==> config.mk <==
export PLATFORM = ihp-sg13g2
export DESIGN_NAME = cache_lru_arbiter_flat
export DESIGN_NICKNAME = d
export VERILOG_FILES = /design/src/rtl/cache_lru_arbiter_if.sv /design/src/rtl/cache_lru_arbiter.sv /design/src/flat_wrapper.sv
export SDC_FILE = /design/constraint.sdc
export NUM_CORES = 1
export LEC_CHECK = 0
export BUFFER_PORTS_ARGS = -buffer_cell sg13g2_buf_4
export CAP_MARGIN = 20
export CELL_PAD_IN_SITES_DETAIL_PLACEMENT = 1
export CELL_PAD_IN_SITES_GLOBAL_PLACEMENT = 1
export CORE_ASPECT_RATIO = 1.2
export CORE_MARGIN = 20
export CORE_UTILIZATION = 40
export CTS_CLUSTER_DIAMETER = 150
export DETAILED_ROUTE_END_ITERATION = 10
export PLACE_DENSITY = 0.87
export SYNTH_ARGS = -nofsm -noshare
export SYNTH_HDL_FRONTEND = slang
export SYNTH_SLANG_ARGS = --single-unit
==> constraint.sdc <==
create_clock -name main_clk -period 1.9 [get_ports main_clk]
set_input_delay 0.475 -clock main_clk [delete_from_list [all_inputs] [get_ports main_clk]]
set_output_delay 0.475 -clock main_clk [all_outputs]
set_load 0.005 [all_outputs]
==> src/rtl/cache_lru_arbiter_if.sv <==
// Bundle of requester, response and LRU-store signals around the cache LRU arbiter.
// slave is the arbiter's view, master is the view of the requesters plus LRU store.
interface cache_lru_arbiter_if #(
   parameter int unsigned SET_BITS = 9
) ();
   logic                req0_valid;
   logic                req0_ready;
   logic [SET_BITS-1:0] req0_addr;
   logic                req0_touch;
   logic [1:0]          req0_used_index;
   logic                req1_valid;
   logic                req1_ready;
   logic [SET_BITS-1:0] req1_addr;
   logic                req1_touch;
   logic [1:0]          req1_used_index;
   logic                rsp0_valid;
   logic [1:0]          rsp0_victim;
   logic                rsp1_valid;
   logic [1:0]          rsp1_victim;
   logic                flush_req;
   logic                busy;
   logic [SET_BITS-1:0] lru_addr;
   logic [1:0]          lru_used_index;
   logic                lru_enable_write;
   logic [1:0]          lru_least_used_index;

   modport slave (
      input  req0_valid, req0_addr, req0_touch, req0_used_index,
      input  req1_valid, req1_addr, req1_touch, req1_used_index,
      input  flush_req, lru_least_used_index,
      output req0_ready, req1_ready, rsp0_valid, rsp0_victim, rsp1_valid, rsp1_victim,
      output busy, lru_addr, lru_used_index, lru_enable_write
   );

   modport master (
      output req0_valid, req0_addr, req0_touch, req0_used_index,
      output req1_valid, req1_addr, req1_touch, req1_used_index,
      output flush_req, lru_least_used_index,
      input  req0_ready, req1_ready, rsp0_valid, rsp0_victim, rsp1_valid, rsp1_victim,
      input  busy, lru_addr, lru_used_index, lru_enable_write
   );
endinterface

==> src/rtl/cache_lru_arbiter.sv <==
// Two-port round-robin arbiter in front of a pseudo-LRU store with a 2-cycle read latency.
// Runs an init sweep (after reset or flush) that leaves way 3 as the victim of every set.
module cache_lru_arbiter #(
   parameter int unsigned SET_BITS      = 9,
   parameter bit          INIT_ON_RESET = 1'b1
) (
   input logic                main_clk,
   input logic                main_rst_n,
   cache_lru_arbiter_if.slave bus
);

   typedef enum logic {StInit, StRun} state_e;

   localparam state_e              ResetState = INIT_ON_RESET ? StInit : StRun;
   localparam logic [SET_BITS-1:0] SetOne     = {{(SET_BITS-1){1'b0}}, 1'b1};

   state_e              state_q, state_d;
   logic [SET_BITS-1:0] sweep_set_q, sweep_set_d;
   logic [1:0]          sweep_way_q, sweep_way_d;
   logic                ptr_q, ptr_d;
   logic                run, grant0, grant1;
   logic                p1_valid_q, p1_port_q, p2_valid_q, p2_port_q;
   logic                rsp0_hit, rsp1_hit;
   logic [1:0]          victim0_q, victim1_q;

   // Grant decision: single requester wins, contention goes to the pointer owner.
   always_comb begin
      run            = (state_q == StRun);
      grant0         = run && bus.req0_valid && (!bus.req1_valid || !ptr_q);
      grant1         = run && bus.req1_valid && (!bus.req0_valid || ptr_q);
      bus.req0_ready = grant0;
      bus.req1_ready = grant1;
      bus.busy       = !run;
   end

   // Drive the LRU store from the sweep counters in INIT, else from the winner.
   always_comb begin
      bus.lru_addr         = '0;
      bus.lru_used_index   = 2'd0;
      bus.lru_enable_write = 1'b0;
      if (state_q == StInit) begin
         bus.lru_addr         = sweep_set_q;
         bus.lru_used_index   = ~sweep_way_q; // 3,2,1,0 leaves way 3 least recent
         bus.lru_enable_write = 1'b1;
      end else if (grant0) begin
         bus.lru_addr         = bus.req0_addr;
         bus.lru_used_index   = bus.req0_used_index;
         bus.lru_enable_write = bus.req0_touch;
      end else if (grant1) begin
         bus.lru_addr         = bus.req1_addr;
         bus.lru_used_index   = bus.req1_used_index;
         bus.lru_enable_write = bus.req1_touch;
      end
   end

   // Next state, sweep counters and round-robin pointer.
   always_comb begin
      state_d     = state_q;
      sweep_set_d = sweep_set_q;
      sweep_way_d = sweep_way_q;
      ptr_d       = (run && bus.req0_valid && bus.req1_valid) ? ~ptr_q : ptr_q;
      unique case (state_q)
         StInit: begin
            sweep_way_d = sweep_way_q + 2'd1;
            if (sweep_way_q == 2'd3) begin
               sweep_set_d = sweep_set_q + SetOne;
               if (sweep_set_q == '1) begin
                  state_d = StRun;
               end
            end
         end
         StRun: begin
            if (bus.flush_req) begin
               state_d     = StInit;
               sweep_set_d = '0;
               sweep_way_d = 2'd0;
            end
         end
         default: state_d = state_q;
      endcase
   end

   // Control state register.
   always_ff @(posedge main_clk or negedge main_rst_n) begin
      if (!main_rst_n) begin
         state_q     <= ResetState;
         sweep_set_q <= '0;
         sweep_way_q <= 2'd0;
         ptr_q       <= 1'b0;
      end else begin
         state_q     <= state_d;
         sweep_set_q <= sweep_set_d;
         sweep_way_q <= sweep_way_d;
         ptr_q       <= ptr_d;
      end
   end

   // Route the store result back to the port whose access is two cycles old.
   always_comb begin
      rsp0_hit        = p2_valid_q && !p2_port_q;
      rsp1_hit        = p2_valid_q && p2_port_q;
      bus.rsp0_valid  = rsp0_hit;
      bus.rsp1_valid  = rsp1_hit;
      bus.rsp0_victim = rsp0_hit ? bus.lru_least_used_index : victim0_q;
      bus.rsp1_victim = rsp1_hit ? bus.lru_least_used_index : victim1_q;
   end

   // Response pipe and held victims; flush leaves in-flight entries alone.
   always_ff @(posedge main_clk or negedge main_rst_n) begin
      if (!main_rst_n) begin
         p1_valid_q <= 1'b0;
         p1_port_q  <= 1'b0;
         p2_valid_q <= 1'b0;
         p2_port_q  <= 1'b0;
         victim0_q  <= 2'd0;
         victim1_q  <= 2'd0;
      end else begin
         p1_valid_q <= grant0 | grant1;
         p1_port_q  <= grant1;
         p2_valid_q <= p1_valid_q;
         p2_port_q  <= p1_port_q;
         if (rsp0_hit) victim0_q <= bus.lru_least_used_index;
         if (rsp1_hit) victim1_q <= bus.lru_least_used_index;
      end
   end

endmodule

==> src/flat_wrapper.sv <==
// flat-port wrapper written by rule: the top's interface ports become plain ports
module cache_lru_arbiter_flat 
#(
   parameter int unsigned SET_BITS      = 9,
   parameter bit          INIT_ON_RESET = 1'b1
)
  (main_clk, main_rst_n, bus_req0_valid, bus_req0_addr, bus_req0_touch, bus_req0_used_index, bus_req1_valid, bus_req1_addr, bus_req1_touch, bus_req1_used_index, bus_flush_req, bus_lru_least_used_index, bus_req0_ready, bus_req1_ready, bus_rsp0_valid, bus_rsp0_victim, bus_rsp1_valid, bus_rsp1_victim, bus_busy, bus_lru_addr, bus_lru_used_index, bus_lru_enable_write);
  cache_lru_arbiter_if #(.SET_BITS(SET_BITS)) bus_i ();
  input logic main_clk;
  input logic main_rst_n;
  input wire logic [$bits(bus_i.req0_valid)-1:0] bus_req0_valid;
  input wire logic [$bits(bus_i.req0_addr)-1:0] bus_req0_addr;
  input wire logic [$bits(bus_i.req0_touch)-1:0] bus_req0_touch;
  input wire logic [$bits(bus_i.req0_used_index)-1:0] bus_req0_used_index;
  input wire logic [$bits(bus_i.req1_valid)-1:0] bus_req1_valid;
  input wire logic [$bits(bus_i.req1_addr)-1:0] bus_req1_addr;
  input wire logic [$bits(bus_i.req1_touch)-1:0] bus_req1_touch;
  input wire logic [$bits(bus_i.req1_used_index)-1:0] bus_req1_used_index;
  input wire logic [$bits(bus_i.flush_req)-1:0] bus_flush_req;
  input wire logic [$bits(bus_i.lru_least_used_index)-1:0] bus_lru_least_used_index;
  output wire logic [$bits(bus_i.req0_ready)-1:0] bus_req0_ready;
  output wire logic [$bits(bus_i.req1_ready)-1:0] bus_req1_ready;
  output wire logic [$bits(bus_i.rsp0_valid)-1:0] bus_rsp0_valid;
  output wire logic [$bits(bus_i.rsp0_victim)-1:0] bus_rsp0_victim;
  output wire logic [$bits(bus_i.rsp1_valid)-1:0] bus_rsp1_valid;
  output wire logic [$bits(bus_i.rsp1_victim)-1:0] bus_rsp1_victim;
  output wire logic [$bits(bus_i.busy)-1:0] bus_busy;
  output wire logic [$bits(bus_i.lru_addr)-1:0] bus_lru_addr;
  output wire logic [$bits(bus_i.lru_used_index)-1:0] bus_lru_used_index;
  output wire logic [$bits(bus_i.lru_enable_write)-1:0] bus_lru_enable_write;
  assign bus_i.req0_valid = bus_req0_valid;
  assign bus_i.req0_addr = bus_req0_addr;
  assign bus_i.req0_touch = bus_req0_touch;
  assign bus_i.req0_used_index = bus_req0_used_index;
  assign bus_i.req1_valid = bus_req1_valid;
  assign bus_i.req1_addr = bus_req1_addr;
  assign bus_i.req1_touch = bus_req1_touch;
  assign bus_i.req1_used_index = bus_req1_used_index;
  assign bus_i.flush_req = bus_flush_req;
  assign bus_i.lru_least_used_index = bus_lru_least_used_index;
  assign bus_req0_ready = bus_i.req0_ready;
  assign bus_req1_ready = bus_i.req1_ready;
  assign bus_rsp0_valid = bus_i.rsp0_valid;
  assign bus_rsp0_victim = bus_i.rsp0_victim;
  assign bus_rsp1_valid = bus_i.rsp1_valid;
  assign bus_rsp1_victim = bus_i.rsp1_victim;
  assign bus_busy = bus_i.busy;
  assign bus_lru_addr = bus_i.lru_addr;
  assign bus_lru_used_index = bus_i.lru_used_index;
  assign bus_lru_enable_write = bus_i.lru_enable_write;
  cache_lru_arbiter #(.SET_BITS(SET_BITS), .INIT_ON_RESET(INIT_ON_RESET)) u_core (.main_clk(main_clk), .main_rst_n(main_rst_n), .bus(bus_i));
endmodule
==> metrics.cfg, run 1 <==
[floorplanning]
dieArea_sq_um = 12800
core_sq_um = 5010
fp.dieH_microns = 120
ios = 52
dieWidth_microns = 107
initial_utilization_pct = 42.6
taps = 0
rows = 20

[yosys]
ys_ff_latch = 21
synthTopCellsByArea = dfrbpq_1 (48%), o21ai_1 (8.1%), a22oi_1 (6.6%)
yosysWarningCount = 1
synth.cell_area_sq_um = 2130
synth_top_cell_by_area = dfrbpq_1
synth_top_area_share_pct = 48.3
syn-num-nets = 163
syn_inst = 132
avgSynthCellArea_sq_um = 16.2
synthDistinctLibCells = 27
seq_area_frac_synth_pct = 48.3

[cells_and_area]
syn_to_final_growth_pct = 38.3
finalNetCount = 224
antennaDiodeCount = 0
layout-drive-gt1-share_pct = 30.4
final_util_pct = 58.9

[power]
seqPwrFrac_pct = 54.9
vdd_ir_drop_max_v = 0.00396
clkPwrFrac_pct = 12.3
combPwrFrac_pct = 32.8
p_int_mw = 1.18
swShare_pct = 27.6
cellPowerDensity_nw_per_um2 = 553
leakagePower_nw = 129
power.total_mw = 1.63
switchingPower_mw = 0.450

[cts]
cts.hold.buffers_added = 0
cts.path.max_buffers = 2
cts_setup_buffers = 0
clock_latency_ps = 200
cts_tree = done
cts_root_buffer = buf_4
cts_buffers = 5
htreeDepth = 2
cts_resized = 0
clock_sinks = 21
clkTransAtPathRegs_ps = 40

[timing]
drv_slew = 0
period_minus_slack_ps = 1750
fin_skew_ps = 5.20
setup_viol = 0
fanout_violations = 0
tns_ps = 0
worst_slew_pin_slew_ps = 209
hold_viol_final = 0
slew_headroom_pct = 91.6
rsz0062_at_grt = no
fmax_mhz = 572
setup_ws_ps = 153
fin_crit_sh_pct = 91.9

[drt]
num_vias = 1139
drc_errors = 0
antenna_left = 0
firstDrtPassIters = 4
wl_mm = 5.31
routed_via_density = 5.87
drt_iter0_drc = 78
wire_per_inst_microns = 27.4

[setup_path]
arrival_ps = 1270
worstSetupPathType = primary input to output pin
critPathSlowestCell = buf_1
start_kind = primary input
reg2reg_slack_ps = 580
required_ps = 1420
endpoint_kind = output pin
cpLargestDelayFamily = buffers and inverters
cp_num_cells = 7
path_max_fanout = 8
cpPeakStageDelay_ps = 180
reg2reg_depth = 6
path_cells = buf_4 > inv_1 > a21oi_1 > nand2_1 > buf_1 > o21ai_1 > buf_4
crit_path_frequent_cell = buf_4
path_buf_inv = 4
r2r_start = u_core.run
r2r-end = u_core.sweep_set_q[6]

[grt]
grt_max_degree = 9
grt_usage_pct = 6.14
grt_pass1_wl_mm = 8.32
grt.overflow.total = 0
grt_pass1_vias = 1226
grt_antenna_before_repair = 0

[place]
routabilityCongestion = 0.538
post-place-ws_ps = 142
dpl.hpwl_mm = 4.42
port_buffers = 51

[min_path]
hold_start = u_core.p1_valid_q
whs_endpoint = u_core.p2_valid_q
hold_path_class = flip-flop to flip-flop
hold_depth = 0

[flow_run]
max_cap_viol_count = 0

[status]
status = completed

-- placed cells by master (no fill, tap or decap), drive strengths merged --
cell	n
nand3	9
nand2	9
xnor2	3
xor2	2
nand4	1
nor4	4
or2	1
nor2b	1
nand3b	2
inv	20
buf	66
o21ai	19
a22oi	13
or3	3
nor2	2
dfrbpq	21
and4	1
a21o	2
mux2	5
nand2b	2
a21oi	6
and3	1
and2	1
-- sequential cells by signal, summed over array words and instances (netlist names) --
register and cells:
u_core.run 1, u_core.p2_port_q 1, u_core.ptr_q 1, u_core.p2_valid_q 1, u_core.victim0_q 2, u_core.sweep_set_q 9
u_core.victim1_q 2, u_core.p1_valid_q 1, u_core.sweep_way_q 2, u_core.p1_port_q 1
-- cells by family after synthesis --
logic type                share of synthesized area [%]
AOI/OAI and AO/OA                                  18.4
xor gates and xnor gates                           3.41
buffers and inverters                              8.43
DFF                                                48.3
muxes                                              4.26
and+or+nand+nor                                    17.2
-- stage by stage --
stage / cell area [sq um] / cells / hold slack, ps
final: 2950 / 194 / 196
after detailed placement: 2860 / 186 / 185
after floorplan: 2130 / 132 / 184
after CTS: 2950 / 194 / 194
after global routing: 2950 / 194 / 195
after global placement: 2860 / 186 / 185
-- power groups by stage --
stage               combinational (mW)  clock, mW  sequential (mW)
global placement                 0.504          0            0.893
global route                     0.587      0.226            0.913
CTS                              0.539      0.205            0.896
detailed placement               0.538          0            0.900
floorplan                        0.331          0            0.854
finish                           0.535      0.201            0.896
-- cells in the mapped netlist, drive strengths merged --
cell and n:
nand4 1, xor2 2, a22oi 13, xnor2 3, dfrbpq 21, and4 1, and2 1, inv 17
a21oi 6, nand3 9, or3 3, nor2b 1, nor4 4, a21o 2, buf 7, nand3b 2
mux2 5, nand2 9, or2 1, and3 1, nand2b 2, nor2 2, o21ai 19
-- metal layers --
metal | GRT usage (%) | vias up | wire (microns)
Metal5 | 0 | - | 0
Metal4 | 0 | 0 | 49
Metal3 | 8.80 | 12 | 2150
Metal2 | 16.7 | 526 | 3110
Metal1 | - | 601 | -
-- how the worst max path moves through the flow --
| stage | from | endpoint |
|---|---|---|
| after floorplan | bus_req0_valid | bus_lru_addr[0] |
| after global placement | bus_req0_valid | bus_lru_addr[6] |
| after detailed placement | bus_req0_valid | bus_lru_addr[4] |
| after CTS | bus_req0_valid | bus_lru_addr[4] |
| after global routing | bus_req0_valid | bus_lru_addr[4] |
| final | bus_req0_valid | bus_lru_addr[6] |
-- layout make-up --
| class | count | area [sq um] |
|---|---|---|
| Clock buffer | 5 | 72.6 |
| Clock inverter | 3 | 16.3 |
| Fill cell | 341 | 2060 |
| Inverter | 17 | 92.5 |
| Multi-Input combinational cell | 87 | 924 |
| Sequential cell | 21 | 1030 |
| Timing Repair Buffer | 61 | 815 |
Power figures use the tool's default switching activity.
==> inputs of run 2 (changes only) <==
- BUFFER_PORTS_ARGS: -buffer_cell sg13g2_buf_4 -> -buffer_cell sg13g2_buf_1
==> metrics.cfg, run 2 (synthesis results as in run 1) <==
[status]
status = completed

[min_path]
hold_start = u_core.p1_port_q
hold_path_class = flip-flop to flip-flop
hold_depth = 0

[setup_path]
cp_num_cells = 7
setup.worst_path.start = bus_req0_valid
path_max_fanout = 8
cpLargestDelayFamily = buffers and inverters
reg2reg_depth = 6
arrival_ps = 1260
endpoint = bus_lru_addr[4]
r2r_start = u_core.run
critPathSlowestCell = buf_1
path_cells = buf_1 > inv_1 > a21oi_1 > nand2_1 > buf_1 > o21ai_1 > buf_1
path_buf_inv = 4
crit_path_frequent_cell = buf_1
cpPeakStageDelay_ps = 180
start_kind = primary input
r2r-end = u_core.sweep_set_q[6]
endpoint_kind = output pin
worstSetupPathType = primary input to output pin
required_ps = 1420
reg2reg_slack_ps = 630

[drt]
wl_mm = 5.23
num_vias = 1109
drc_errors = 0
routed_via_density = 5.75
wire_per_inst_microns = 27.1
drt_iter0_drc = 34
firstDrtPassIters = 4
antenna_left = 0

[grt]
grt_pass1_wl_mm = 8.19
grt_max_degree = 9
grt_pass1_vias = 1211
grt_use_metal2_pct = 16.5
grt_usage_pct = 5.97
grt-busiest-layer = Metal2
metal3_usage_pct = 8.39
grt_antenna_before_repair = 0
grt_use_metal4_pct = 0
grt.overflow.total = 0

[cells_and_area]
largest-register = u_core.sweep_set_q
largest_reg_flops = 9
antennaDiodeCount = 0
layoutNonFillerInstCount = 193
final_cell_mix = buf_1 (58), dfrbpq_1 (21), inv_1 (20)
final_common_cell = buf_1
fillers = 377
finalNetCount = 223
syn_to_final_growth_pct = 20.7
layout-drive-gt1-share_pct = 4.66

[floorplanning]
rows = 20
fp.dieH_microns = 120
taps = 0
initial_utilization_pct = 42.6
core_sq_um = 5010
ios = 52
dieWidth_microns = 107
dieArea_sq_um = 12800

[timing]
fin_skew_ps = 6.07
setup_viol = 0
fanout_violations = 0
period_minus_slack_ps = 1740
setup_ws_ps = 160
slew_headroom_pct = 91.0
worst_slew_pin_slew_ps = 226
tns_ps = 0
fin_crit_sh_pct = 91.6
drv_slew = 0
hold_viol_final = 0
rsz0062_at_grt = no
fmax_mhz = 575

[power]
p_int_mw = 1.08
cellPowerDensity_nw_per_um2 = 593
clkPwrFrac_pct = 13.2
seqPwrFrac_pct = 58.8
swShare_pct = 28.9
leakagePower_nw = 141
vdd_ir_drop_max_v = 0.00355
combPwrFrac_pct = 28.0
switchingPower_mw = 0.440

[flow_run]
max_cap_viol_count = 0

[place]
routabilityCongestion = 0.527
dp_cells = 185
post-place-ws_ps = 146
port_buffers = 51
dpl.hpwl_mm = 4.42

[cts]
htreeDepth = 2
clock_sinks = 21
cts.hold.buffers_added = 0
cts_setup_buffers = 0
cts.path.max_buffers = 2
cts_root_buffer = buf_4
clkTransAtPathRegs_ps = 40
cts_tree = done
clock_latency_ps = 190
cts_resized = 0
cts_buffers = 5

## run 2: changes by cell type in the layout (fill, tap and decap cells not counted)
cell,change
buf_4,-51
buf_2,+1
buf_1,+49
## run 2: worst reg2reg max path, stage delays in order (launching register included)
cell and delay (ps):
dfrbpq_1 230, inv_1 160, buf_1 170, mux2_1 190, buf_1 150, or3_1 180
a22oi_1 70
## run 2: area by class of cell
class	instances	area [sq um]	area share (%)
sequential	21	1030	40.0
timing repair buffer	60	439	17.1
inverter	17	92.5	3.60
multi-input combinational	87	924	35.9
clock buffer	5	72.6	2.82
clock inverter	3	16.3	0.635
## run 2: worst min-delay path by stage
| stage | endpoint | slack [ps] |
|---|---|---|
| global route | u_core.p2_port_q | 190 |
| CTS | u_core.p2_port_q | 190 |
| finish | u_core.p2_port_q | 190 |
| global placement | u_core.p2_port_q | 180 |
| floorplan | u_core.p2_port_q | 180 |
| detailed placement | u_core.p2_port_q | 180 |
## run 2: power groups by stage
| stage | logic (mW) | clock network, mW | registers (mW) |
|---|---|---|---|
| 2_1_floorplan | 0.331 | 0 | 0.854 |
| 3_3_place_gp | 0.399 | 0 | 0.892 |
| 3_5_place_dp | 0.433 | 0 | 0.902 |
| 4_1_cts | 0.434 | 0.206 | 0.896 |
| 5_1_grt | 0.486 | 0.223 | 0.910 |
| 6_report | 0.428 | 0.201 | 0.896 |
## run 2: routing by layer
layer	part of all wire [%]	wire [microns]
Metal2	59	3110
Metal3	40	2070
Metal4	0.94	49
Metal5	0	0
## run 2: metrics by stage
stage	total power [mW]	hold slack (ps)	cell area [sq um]	utilization [%]
floorplan	1.19	184	2130	-
CTS	1.54	193	2570	51.4
finish	1.52	192	2570	51.4
global placement	1.29	184	2480	49.6
global route	1.62	193	2570	51.4
detailed placement	1.34	185	2480	49.6
==> inputs of run 3 (changes only) <==
- CORE_ASPECT_RATIO: 1.2 -> not set
- TNS_END_PERCENT: not set -> 50
==> metrics.cfg, run 3 (synthesis results as in run 1) <==
[cts]
clock_latency_ps = 190
clkTransAtPathRegs_ps = 40
cts.hold.buffers_added = 0
cts_buffers = 5
cts_setup_buffers = 0
clock_sinks = 21
cts_root_buffer = buf_4
cts_tree = done
cts.path.max_buffers = 2
cts_resized = 0
htreeDepth = 2

[timing]
worst_slew_pin_slew_ps = 226
drv_slew = 0
period_minus_slack_ps = 1730
fanout_violations = 0
fin_crit_sh_pct = 91.1
setup_viol = 0
hold_viol_final = 0
tns_ps = 0
rsz0062_at_grt = no
fin_skew_ps = 7.38
fmax_mhz = 578
slew_headroom_pct = 91.0

[setup_path]
start_kind = primary input
endpoint_kind = output pin
required_ps = 1420
critPathSlowestCell = buf_1
path_cells = buf_1 > inv_1 > a21oi_1 > nand2_1 > buf_1 > o21ai_1 > buf_1
cpPeakStageDelay_ps = 180
path_buf_inv = 4
path_max_fanout = 8
cpLargestDelayFamily = buffers and inverters
crit_path_frequent_cell = buf_1
worstSetupPathType = primary input to output pin
arrival_ps = 1260

[power]
leakagePower_nw = 136
vdd_ir_drop_max_v = 0.00443
cellPowerDensity_nw_per_um2 = 593
power.total_mw = 1.53

[place]
dp_cells = 186
dpl_cell_area_sq_um = 2490
dpl.hpwl_mm = 4.44
port_buffers = 51
routabilityCongestion = 0.586

[grt]
grt_antenna_before_repair = 0
grt_use_metal4_pct = 0
grt-busiest-layer = Metal2
grt_use_metal2_pct = 16.7
grt_max_degree = 9
grt.overflow.total = 0
grt_usage_pct = 6.37
metal3_usage_pct = 9.71
grt_pass1_vias = 1238
grt_pass1_wl_mm = 8.67

[drt]
num_vias = 1163
metal3_length_mm = 2.31
wl_metal2_mm = 2.82
wl_metal4_microns = 165
antenna_left = 0
wl_mm = 5.30
drt_iter0_drc = 57
firstDrtPassIters = 4
routed_via_density = 5.99
drc_errors = 0
wire_per_inst_microns = 27.3

[cells_and_area]
largest-register = u_core.sweep_set_q
final_util_pct = 52.3
layout-drive-gt1-share_pct = 4.12
final_common_cell = buf_1
finalNetCount = 224
final_cell_mix = buf_1 (60), dfrbpq_1 (21), inv_1 (20)
layoutNonFillerInstCount = 194
fillers = 372
largest_reg_flops = 9
syn_to_final_growth_pct = 20.9
finalInstanceArea_sq_um = 2580
antennaDiodeCount = 0

[floorplanning]
dieWidth_microns = 113
fp.dieH_microns = 113
initial_utilization_pct = 43.2
rows = 18
taps = 0
dieArea_sq_um = 12800
core_sq_um = 4930
ios = 52

[status]
status = completed

[flow_run]
max_cap_viol_count = 0

[min_path]
hold_path_class = flip-flop to flip-flop

[run 3: cell count changes in the layout (fill, tap and decap cells not counted)]
cell | previous run | this run
buf_1 | 58 | 60
buf_2 | 2 | 1
[run 3: power by group]
part	switching, mW	internal, mW
clock	0.102	0.102
sequential	0.116	0.778
combinational	0.227	0.204
total	0.445	1.08
[run 3: layout make-up]
type | count | area, sq um | share of cell area (%)
inverter | 17 | 92.5 | 3.59
clock inverter | 3 | 16.3 | 0.633
clock buffer | 5 | 72.6 | 2.81
multi-input combinational | 87 | 924 | 35.8
sequential | 21 | 1030 | 39.9
timing repair buffer | 61 | 445 | 17.2
[run 3: per-stage QoR]
step | setup WS [ps] | hold WS, ps
final | 169 | 197
after global routing | 43.4 | 201
after CTS | 161 | 197
after detailed placement | 166 | 185
after global placement | 228 | 186
after floorplan | 503 | 184
[run 3: path summary, 6_finish.rpt]
path	to	depth (start not counted)	from	slack (ps)
max in group asynchronous	u_core.victim1_q[1]	2	main_rst_n	1050
hold / removal	u_core.p2_valid_q	0	u_core.p1_valid_q	200
min in group asynchronous	u_core.sweep_set_q[2]	1	main_rst_n	560
hold reg to reg	u_core.p2_valid_q	0	u_core.p1_valid_q	200
setup / recovery	bus_lru_addr[2]	7	bus_req0_valid	170
setup reg to reg	u_core.sweep_set_q[6]	7	u_core.run	450
[run 3: worst register-to-register path, stage by stage (launching register included)]
cell and delay, ps:
dfrbpq_1 250, inv_1 170, buf_1 200, buf_1 120
mux2_1 200, buf_1 150, or3_1 170, a22oi_1 70
[run 3: metal layers]
layer	share of wire (%)	vias up
Metal1	-	604
Metal4	3.1	0
Metal2	53	537
Metal5	0	-
Metal3	44	22
